### src/rtl/updown_mod_counter.sv
// Up/down counter with a programmable modulus, parallel load, and wrap or saturate at the bounds.
// The wrap pulse is registered. tc is decoded from y and updown so that stages can be cascaded.
module updown_mod_counter #(
    parameter int WIDTH     = 8,
    parameter int MAX_COUNT = 2**WIDTH - 1,
    parameter bit SATURATE  = 1'b0
) (
    input  logic             clk,
    input  logic             rst,
    input  logic             en,
    input  logic             updown,
    input  logic             load,
    input  logic [WIDTH-1:0] load_val,
    output logic [WIDTH-1:0] y,
    output logic             tc,
    output logic             wrap
);

    localparam logic [WIDTH-1:0] MAX_V  = WIDTH'(MAX_COUNT);
    localparam logic [WIDTH-1:0] ZERO_V = {WIDTH{1'b0}};
    localparam logic [WIDTH-1:0] ONE_V  = WIDTH'(1);

    logic [WIDTH-1:0] r_y;
    logic             r_wrap;
    logic [WIDTH-1:0] w_y_next;
    logic             w_wrap_next;
    logic [WIDTH-1:0] w_load_clamped;
    logic             w_at_max;
    logic             w_at_zero;

    // Values above the modulus are clamped on load, so y never leaves 0..MAX_COUNT.
    always_comb begin
        w_at_max  = (r_y == MAX_V);
        w_at_zero = (r_y == ZERO_V);
        if (load_val > MAX_V) begin
            w_load_clamped = MAX_V;
        end else begin
            w_load_clamped = load_val;
        end
    end

    // Next-state logic. Load has priority over count; a bound event sets the wrap pulse.
    always_comb begin
        w_y_next    = r_y;
        w_wrap_next = 1'b0;
        if (load) begin
            w_y_next = w_load_clamped;
        end else if (en) begin
            if (updown) begin
                if (w_at_max) begin
                    w_wrap_next = 1'b1;
                    if (SATURATE) begin
                        w_y_next = r_y;
                    end else begin
                        w_y_next = ZERO_V;
                    end
                end else begin
                    w_y_next = r_y + ONE_V;
                end
            end else begin
                if (w_at_zero) begin
                    w_wrap_next = 1'b1;
                    if (SATURATE) begin
                        w_y_next = r_y;
                    end else begin
                        w_y_next = MAX_V;
                    end
                end else begin
                    w_y_next = r_y - ONE_V;
                end
            end
        end else begin
            w_y_next = r_y;
        end
    end

    // Count and wrap-pulse registers. Reset aborts any pending load or count.
    always_ff @(posedge clk or posedge rst) begin
        if (rst) begin
            r_y    <= ZERO_V;
            r_wrap <= 1'b0;
        end else begin
            r_y    <= w_y_next;
            r_wrap <= w_wrap_next;
        end
    end

    assign y    = r_y;
    assign wrap = r_wrap;
    assign tc   = updown ? w_at_max : w_at_zero;

endmodule
### config.mk
export PLATFORM = asap7
export DESIGN_NAME = updown_mod_counter
export DESIGN_NICKNAME = d
export VERILOG_FILES = /design/src/rtl/updown_mod_counter.sv
export SDC_FILE = /design/constraint.sdc
export NUM_CORES = 1
export LEC_CHECK = 0
export BUFFER_PORTS_ARGS = -buffer_cell BUFx2_ASAP7_75t_R
export CAP_MARGIN = 40
export CORE_MARGIN = 2
export CORE_UTILIZATION = 47
export CORNER = BC
export CTS_CLUSTER_DIAMETER = 50
export DETAILED_ROUTE_END_ITERATION = 10
export HOLD_SLACK_MARGIN = 6.0
export PLACE_DENSITY = 0.72
export SYNTH_ARGS = -nofsm -noshare
export SYNTH_HDL_FRONTEND = slang
export SYNTH_SLANG_ARGS = --single-unit
export TNS_END_PERCENT = 1
### constraint.sdc
# times in ps, capacitances in fF
create_clock -name clk -period 170 [get_ports clk]
set_input_delay 17 -clock clk [delete_from_list [all_inputs] [get_ports clk]]
set_output_delay 17 -clock clk [all_outputs]
set_load 2 [all_outputs]
### asap7_excerpts/config.mk
# From asap7/config.mk (excerpt)
# A value set with ?= is a default, which the design's own settings replace.
export DONT_USE_CELLS          = *x1p*_ASAP7* *xp*_ASAP7*
export DONT_USE_CELLS          += SDF* ICG*
export IO_PLACER_H             ?= M4
export IO_PLACER_V             ?= M5
export PLACE_DENSITY ?= 0.60
export MIN_ROUTING_LAYER       ?= M2
export MIN_CLK_ROUTING_LAYER   ?= M4
export MAX_ROUTING_LAYER       ?= M7
### asap7_excerpts/tech.lef
# From asap7/lef/asap7_tech_1x_201209.lef (excerpt)
LAYER M2
  TYPE ROUTING ;
  DIRECTION HORIZONTAL ;
  WIDTH 0.018 ;
  PITCH 0.045 0.036 ;
END M2
LAYER M3
  TYPE ROUTING ;
  DIRECTION VERTICAL ;
  PITCH 0.036 ;
  WIDTH 0.018 ;
END M3
LAYER M4
  TYPE ROUTING ;
  DIRECTION HORIZONTAL ;
  PITCH 0.048 ;
  WIDTH 0.024 ;
END M4
LAYER M5
  TYPE ROUTING ;
  DIRECTION VERTICAL ;
  PITCH 0.048 ;
  WIDTH 0.024 ;
END M5
LAYER M6
  TYPE ROUTING ;
  DIRECTION HORIZONTAL ;
  PITCH 0.064 ;
  WIDTH 0.032 ;
END M6
LAYER M7
  TYPE ROUTING ;
  DIRECTION VERTICAL ;
  PITCH 0.064 ;
  WIDTH 0.032 ;
  TYPE ROUTING ;
  DIRECTION VERTICAL ;
END M7
# From asap7/lef/asap7sc7p5t_28_R_1x_220121a.lef (excerpt)
SITE asap7sc7p5t
  CLASS CORE ;
  SIZE 0.054 BY 0.270 ;
END asap7sc7p5t
### asap7_excerpts/setRC.tcl
# From asap7/setRC.tcl (excerpt)
# kohm/um and fF/um, for estimates until the routed wires are extracted.
set_layer_rc -layer M2 -resistance 4.62311E-02 -capacitance 1.84542E-01
set_layer_rc -layer M3 -resistance 3.63251E-02 -capacitance 1.53955E-01
set_layer_rc -layer M4 -resistance 2.03083E-02 -capacitance 1.89434E-01
set_layer_rc -layer M5 -resistance 1.93005E-02 -capacitance 1.71593E-01
set_layer_rc -layer M6 -resistance 1.18619E-02 -capacitance 1.76146E-01
set_layer_rc -layer M7 -resistance 1.25311E-02 -capacitance 1.47030E-01
set_wire_rc -signal -resistance 3.23151E-02 -capacitance 1.73323E-01
set_wire_rc -clock -resistance 5.13971E-02 -capacitance 1.44549E-01
### asap7_excerpts/cells.lib
/* Parts of the Liberty data used for synthesis and timing (excerpt, values as in the source).
   Cells: for some kinds of gate, the type with the most instances after synthesis. It also covers
   part of the worst setup path after layout. Delay tables are given for some arcs of that path, cut
   to the rows and columns near its slews and loads. Where several tables fit an arc's edges, the
   slowest sets its delay; tables that set no delay on this path are left out. All files have the
   units and conditions of the first. Everything else is left out. */
/* asap7/lib/NLDM/asap7sc7p5t_AO_RVT_FF_nldm_211120.lib.gz */
library (asap7sc7p5t_AO_RVT_FF_nldm_211120) {
  delay_model : table_lookup;
  capacitive_load_unit (1,ff);
  leakage_power_unit : "1pW";
  time_unit : "1ps";
  voltage_unit : "1V";
  input_threshold_pct_fall : 50;
  input_threshold_pct_rise : 50;
  nom_temperature : 0;
  nom_voltage : 0.77;
  output_threshold_pct_fall : 50;
  output_threshold_pct_rise : 50;
  slew_lower_threshold_pct_fall : 10;
  slew_lower_threshold_pct_rise : 10;
  slew_upper_threshold_pct_fall : 90;
  slew_upper_threshold_pct_rise : 90;
  operating_conditions (PVT_0P77V_0C) {
    process : 1;
    temperature : 0;
    voltage : 0.77;
  }
  lu_table_template (delay_template_7x7_x1) {
    variable_1 : input_net_transition;
    variable_2 : total_output_net_capacitance;
  }
  cell (AO21x1_ASAP7_75t_R) {
    area : 0.08748;
    leakage_power () {
      value : 82.0151;
    }
    pin (Y) {
      direction : output;
      function : "(A1 * A2) + (B)";
    }
    pin (A1) {
      direction : input;
      capacitance : 0.620008;
      rise_capacitance : 0.620008;
      fall_capacitance : 0.611597;
    }
    pin (A2) {
      direction : input;
      capacitance : 0.634173;
      rise_capacitance : 0.634173;
      fall_capacitance : 0.634001;
    }
    pin (B) {
      direction : input;
      capacitance : 0.634463;
      rise_capacitance : 0.626818;
      fall_capacitance : 0.634463;
    }
  }
  cell (AO32x1_ASAP7_75t_R) {
    area : 0.11664;
    pin (Y) {
      direction : output;
      function : "(A1 * A2 * A3) + (B1 * B2)";
      timing () {
        related_pin : "B2";
        timing_sense : positive_unate;
        timing_type : combinational;
        when : "(A1 * A2 * !A3 * B1)";
        cell_rise (delay_template_7x7_x1) {
          index_1 ("10, 20");
          index_2 ("1.44, 2.88");
          values ( \
            "20.3581, 25.0001", \
            "22.13, 26.7757" \
          );
        }
      }
    }
    pin (A1) {
      direction : input;
      capacitance : 0.555933;
      rise_capacitance : 0.551033;
      fall_capacitance : 0.555933;
    }
    pin (A2) {
      direction : input;
      capacitance : 0.469737;
      rise_capacitance : 0.469737;
      fall_capacitance : 0.466388;
    }
    pin (A3) {
      direction : input;
      capacitance : 0.517448;
      rise_capacitance : 0.517448;
      fall_capacitance : 0.513832;
    }
    pin (B1) {
      direction : input;
      capacitance : 0.485909;
      rise_capacitance : 0.485159;
      fall_capacitance : 0.485909;
    }
    pin (B2) {
      direction : input;
      capacitance : 0.443089;
      rise_capacitance : 0.443089;
      fall_capacitance : 0.437955;
    }
  }
}
/* asap7/lib/NLDM/asap7sc7p5t_INVBUF_RVT_FF_nldm_220122.lib.gz */
library (asap7sc7p5t_INVBUF_RVT_FF_nldm_211120) {
  lu_table_template (delay_template_7x7_x1) {
    variable_1 : input_net_transition;
    variable_2 : total_output_net_capacitance;
  }
  cell (BUFx3_ASAP7_75t_R) {
    area : 0.08748;
    pin (Y) {
      direction : output;
      function : "A";
      timing () {
        related_pin : "A";
        timing_sense : positive_unate;
        timing_type : combinational;
        cell_rise (delay_template_7x7_x1) {
          index_1 ("10, 20, 40");
          index_2 ("1.44, 2.88");
          values ( \
            "13.1278, 14.7776", \
            "15.8255, 17.495", \
            "19.397, 21.1285" \
          );
        }
      }
    }
    pin (A) {
      direction : input;
      capacitance : 0.693513;
      rise_capacitance : 0.693366;
      fall_capacitance : 0.693513;
    }
  }
  cell (INVx1_ASAP7_75t_R) {
    area : 0.04374;
    leakage_power () {
      value : 32.6162;
    }
    pin (Y) {
      direction : output;
      function : "!A";
    }
    pin (A) {
      direction : input;
      capacitance : 0.683716;
      rise_capacitance : 0.683678;
      fall_capacitance : 0.683716;
    }
  }
}
/* asap7/lib/NLDM/asap7sc7p5t_SIMPLE_RVT_FF_nldm_211120.lib.gz */
library (asap7sc7p5t_SIMPLE_RVT_FF_nldm_250407) {
  lu_table_template (delay_template_7x7) {
    variable_1 : input_net_transition;
    variable_2 : total_output_net_capacitance;
  }
  cell (AND2x2_ASAP7_75t_R) {
    area : 0.08748;
    cell_leakage_power : 91.3895;
    leakage_power () {
      value : 91.3895;
    }
    pin (Y) {
      direction : output;
      function : "(A * B)";
    }
    pin (A) {
      direction : input;
      capacitance : 0.565527;
      rise_capacitance : 0.565527;
      fall_capacitance : 0.554236;
    }
    pin (B) {
      direction : input;
      capacitance : 0.577011;
      rise_capacitance : 0.576139;
      fall_capacitance : 0.577011;
    }
  }
  cell (NAND2x1_ASAP7_75t_R) {
    area : 0.08748;
    pin (Y) {
      direction : output;
      function : "(!A) + (!B)";
      timing () {
        related_pin : "B";
        timing_sense : negative_unate;
        timing_type : combinational;
        cell_fall (delay_template_7x7) {
          index_1 ("5, 10");
          index_2 ("0.72, 1.44, 2.88");
          values ( \
            "5.07962, 6.60964, 9.56679", \
            "6.2146, 8.04685, 11.0664" \
          );
        }
      }
    }
    pin (A) {
      direction : input;
      capacitance : 1.07898;
      rise_capacitance : 1.07898;
      fall_capacitance : 1.04531;
    }
    pin (B) {
      direction : input;
      capacitance : 1.08055;
      rise_capacitance : 1.07894;
      fall_capacitance : 1.08055;
    }
  }
  cell (NOR2x1_ASAP7_75t_R) {
    area : 0.08748;
    cell_leakage_power : 45.8729;
    leakage_power () {
      value : 45.8729;
    }
    pin (Y) {
      direction : output;
      function : "(!A * !B)";
      timing () {
        related_pin : "B";
        timing_sense : negative_unate;
        timing_type : combinational;
        cell_rise (delay_template_7x7) {
          index_1 ("10, 20");
          index_2 ("0.72, 1.44, 2.88");
          values ( \
            "7.35075, 9.4301, 13.2457", \
            "9.11875, 11.9025, 16.3684" \
          );
        }
      }
    }
    pin (A) {
      direction : input;
      capacitance : 1.08944;
      rise_capacitance : 1.05275;
      fall_capacitance : 1.08944;
    }
    pin (B) {
      direction : input;
      capacitance : 1.10419;
      rise_capacitance : 1.10419;
      fall_capacitance : 1.10223;
    }
  }
  cell (OR4x1_ASAP7_75t_R) {
    area : 0.10206;
    pin (Y) {
      direction : output;
      function : "(A) + (B) + (C) + (D)";
      timing () {
        related_pin : "A";
        timing_sense : positive_unate;
        timing_type : combinational;
        cell_fall (delay_template_7x7) {
          index_1 ("10, 20");
          index_2 ("0.72, 1.44, 2.88");
          values ( \
            "22.7491, 25.6279, 30.3266", \
            "25.4538, 28.3186, 33.0125" \
          );
        }
      }
    }
    pin (A) {
      direction : input;
      capacitance : 0.65693;
      rise_capacitance : 0.65693;
      fall_capacitance : 0.65538;
    }
    pin (B) {
      direction : input;
      capacitance : 0.613645;
      rise_capacitance : 0.602144;
      fall_capacitance : 0.613645;
    }
    pin (C) {
      direction : input;
      capacitance : 0.612334;
      rise_capacitance : 0.599666;
      fall_capacitance : 0.612334;
    }
    pin (D) {
      direction : input;
      capacitance : 0.630443;
      rise_capacitance : 0.61667;
      fall_capacitance : 0.630443;
    }
  }
}
/* asap7/lib/NLDM/asap7sc7p5t_SEQ_RVT_FF_nldm_220123.lib */
library (asap7sc7p5t_SEQ_RVT_FF_nldm_220123) {
  lu_table_template (delay_template_7x7) {
    variable_1 : input_net_transition;
    variable_2 : total_output_net_capacitance;
  }
  cell (DFFASRHQNx1_ASAP7_75t_R) {
    area : 0.37908;
    leakage_power () {
      value : 190.671;
    }
    pin (QN) {
      direction : output;
      function : "IQN";
      timing () {
        related_pin : "CLK";
        timing_sense : non_unate;
        timing_type : rising_edge;
        cell_rise (delay_template_7x7) {
          index_1 ("5, 10, 20");
          index_2 ("1.44, 2.88");
          values ( \
            "40.4758, 46.3054", \
            "42.001, 47.8334", \
            "44.7092, 50.5411" \
          );
        }
      }
    }
    pin (CLK) {
      direction : input;
      capacitance : 0.503152;
      rise_capacitance : 0.503152;
      fall_capacitance : 0.502958;
    }
    pin (D) {
      direction : input;
      capacitance : 0.623429;
      rise_capacitance : 0.623429;
      fall_capacitance : 0.620511;
    }
    pin (RESETN) {
      direction : input;
      capacitance : 0.802909;
      rise_capacitance : 0.802909;
      fall_capacitance : 0.800303;
    }
    pin (SETN) {
      direction : input;
      capacitance : 1.16446;
      rise_capacitance : 1.16211;
      fall_capacitance : 1.16446;
    }
    ff (IQN,IQNN) {
      clear : "!SETN";
      clocked_on : "CLK";
      next_state : "!D";
      preset : "!RESETN";
    }
  }
}
# Use of the excerpt's cells after synthesis

Cells by type:

| library cell                  | number | area (um^2) |
|---|---|---|
| AND2x2                        | 11     | 0.962 |
| INVx1                         | 11     | 0.481 |
| DFFASRHQNx1                   | 9      | 3.412 |
| AO21x1                        | 8      | 0.700 |
| NOR2x1                        | 6      | 0.525 |
| OR4x1                         | 3      | 0.306 |
| NAND2x1                       | 3      | 0.262 |
| BUFx3                         | 2      | 0.175 |
| AO32x1                        | 1      | 0.117 |
| types not in the excerpt (16) | 32     | 3.893 |
| all cells                     | 86     | 10.833 |

# Cell delays on the worst setup path of the routed design

Loads are pin plus wire capacitance. Wire resistance can move a delay away from a plain table lookup.

Kind: reg-to-output
Launch clock arrival: 28.5 ps

Arc by arc:

| library cell | pins      | edges        | input wire delay (ps) | input slew (ps) | output load (fF) | arc delay (ps) |
|---|---|---|---|---|---|---|
| DFFASRHQNx1  | CLK to QN | rise to rise | 0.0                   | 13.2            | 2.75             | 48.0 |
| BUFx3        | A to Y    | rise to rise | 0.5                   | 27.0            | 2.21             | 17.9 |
| NAND2x1      | B to Y    | rise to fall | 0.3                   | 8.5             | 1.39             | 7.5 |
| OR4x1        | A to Y    | fall to fall | 0.1                   | 13.1            | 2.24             | 29.0 |
| NOR2x1       | B to Y    | fall to rise | 0.2                   | 18.2            | 0.70             | 8.7 |
| AO32x1       | B2 to Y   | rise to rise | 0.1                   | 11.0            | 1.48             | 20.6 |
| BUFx3        | A to Y    | rise to rise | 0.1                   | 14.3            | 2.19             | 15.1 |

Data arrival time: 176.7 ps
Data required time: 153.0 ps
Slack: -23.7 ps

==> impl_metrics.json <==
{
  "cp-end-kind": "primary output",
  "critPathMaxFanout": 3,
  "htreeDepth": 1,
  "wl_um": 237,
  "std_cell_rows": 17,
  "drt-m2-wl_um": 80,
  "synth_ff_type": "DFFASRHQNx1",
  "post-route-period-util_pct": 114.0,
  "vias": 873,
  "powerDensity_nw_per_um2": 18480,
  "yosysTopAreaCell": "DFFASRHQNx1",
  "routedWlPerCell_um": 1.454,
  "rr_worst_depth": 7,
  "grt_pass1_vias": 865,
  "stdcell_count": 163,
  "outcome": "finished, violations left",
  "fp.coreArea_um2": 21.56,
  "netlist_top_cells_area": "DFFASRHQNx1, AND2x2, XNOR2x2",
  "grtUsageTotal_pct": 4.054,
  "clockBufferDepth": 2,
  "ff_latch_area_um2": 3.412,
  "worst_clock_skew_ps": 1.552,
  "dieArea_um2": 77.44,
  "ir_drop_uv": 6296,
  "drtIter0Drc": 31,
  "die_h_um": 8.800,
  "ys_seq_elements": 9,
  "power_mw": 0.2714,
  "gp_congestion": 0.4782,
  "synthArstFlopShare_pct": 100.0,
  "placed_area_um2": 13.95,
  "hold_viol_final": 0,
  "cp.arrival_ps": 177,
  "fmax_ghz": 5.162,
  "grt_pass1_wl_um": 399,
  "synthTopCellsByCount": "AND2x2, INVx1, DFFASRHQNx1",
  "netlist_area_um2": 10.83,
  "flow.area_growth_from_synthesis_pct": 35.53,
  "setup_viol": 3,
  "place_inst": 154,
  "root_buffer": "BUFx2",
  "crit_path_start_kind": "flop",
  "ys_warn_count": 1,
  "antenna_cells": 0,
  "multiInputGateArea_um2": 6.022,
  "seq_area_frac_synth_pct": 31.49,
  "avgSynthCellArea_um2": 0.1260,
  "post-route-cell-area_um2": 14.68,
  "wl_m4_um": 30,
  "overflow": 0,
  "drv_slew": 0,
  "tns_ps": -34.50,
  "n_fill_cell": 125,
  "violations": "setup timing",
  "wl_m3_um": 108,
  "viasPerCell": 5.356,
  "slew_headroom_pct": 82.70,
  "p_leak_nw": 8.272,
  "min_path_type": "in2reg",
  "detail-route-antenna-nets": 0,
  "dr.pass1.iters": 3,
  "clock_latency_ps": 29,
  "fin_ws_ps": -23.73,
  "num_io_pins": 23,
  "grt_max_degree": 10,
  "drive_gt1_share_pct": 52.71,
  "hpwl_um": 193.9,
  "path_class": "reg2out",
  "rsz0062_at_grt": "yes",
  "synth_cell_types": 25,
  "cts_tree": "done",
  "synth_top_cell_area_share_pct": 31.49,
  "cts.clk_slew.worst_paths_ps": 13,
  "drv_cap": 0,
  "io_buffers": 22,
  "start_util_pct": 50.24,
  "synth_cells": 86,
  "crit_required_ps": 153,
  "final.min_clock_period_ps": 193.7,
  "rrSetupSlack_ps": -9,
  "whs_path_depth": 2,
  "worstMarginPinSlew_ps": 55.37,
  "final_nets": 143,
  "drc": 0,
  "cts_buffers": 3,
  "die_x_um": 8.800,
  "cts.sinks": 9
}
==> kinds of logic (layout without fill, tap and decap cells) <==
kind of cell | after synthesis | count (layout) | synth area share, %
AOI/OAI and AO/OA | 15 | 15 | 13.59
xor gates and xnor gates | 9 | 9 | 13.73
buffers and inverters | 19 | 54 | 12.52
DFF | 9 | 9 | 31.49
other | 1 | 9 | 0.4038
and+or+nand+nor | 33 | 33 | 28.26
==> cell type report <==
class	count	area share [%]
clock buffers	4	1.986
flip-flops and latches	9	23.24
well taps	34	6.753
inverters	13	4.071
repair buffers	37	20.26
tie cells	9	2.681
multi-input cells	57	41.01
==> metrics by stage <==
stage	setup WS, ps	hold slack [ps]	utilization [%]
final	-23.73	8.834	68.09
after global routing	-29.48	8.161	68.09
after CTS	-22.75	7.527	68.09
after detailed placement	-0.6515	29.74	64.71
after global placement	0.5026	28.98	64.71
after floorplan	0.09184	14.14	-
==> final timing paths <==
check | from | end
min in group asynchronous | rst | wrap
worst max register to register | y[1] | y[7]
worst min register to register | y[7] | y[7]
worst max-delay path | y[4] | tc
worst min-delay path | en | wrap
max in group asynchronous | rst | y[6]
==> placed cells by master, fill, tap and decap left out, types with 2 or more instances in the layout <==
master	synthesis	final
BUFx2	0	26
BUFx3	2	14
AND3x1	2	2
XNOR2x2	5	5
INVx2	2	2
NOR2x1	6	6
AO21x1	8	8
OA21x2	2	2
AO21x2	3	3
XNOR2x1	3	3
TIEHIx1	1	9
AND5x1	2	2
OR4x1	3	3
INVx1	11	11
AND2x2	11	11
DFFASRHQNx1	9	9
NAND2x1	3	3
AND4x1	2	2
==> registers in the layout (all words and copies together) (netlist names) <==
| signal | flops |
|---|---|
| wrap | 1 |
| y | 8 |
==> worst max-delay path, stage by stage (launching register included) <==
cell and delay, ps:
DFFASRHQNx1 48, BUFx3 18, NAND2x1 7, OR4x1 29
NOR2x1 9, AO32x1 21, BUFx3 15
==> per-layer routing <==
layer  GRT usage (%)  vias up  part of all wire [%]
M7                 0        -                     0
M6                 0        0                     0
M5             2.782        0                   7.2
M4             1.902       14                    13
M3             7.757       57                    46
M2             7.512      448                    34
M1                 -      354                     -
==> repair_timing <==
| item | 4_1_cts | 5_1_grt |
|---|---|---|
| endpoints found under the setup margin | 3 | 4 |
| pin swaps | 3 | 1 |
| setup buffers | 4 | 0 |
| hold endpoints to repair | 9 | 0 |
| hold buffers | 1 | 0 |
| resized for setup | 1 | 0 |
==> power breakdown <==
part	internal, mW	switching, mW	leakage (nW)
clock	0.0311	0.0293	0.174
combinational	0.0729	0.0565	7.07
sequential	0.0726	0.00889	1.03
(Power assumes the default switching activity.)
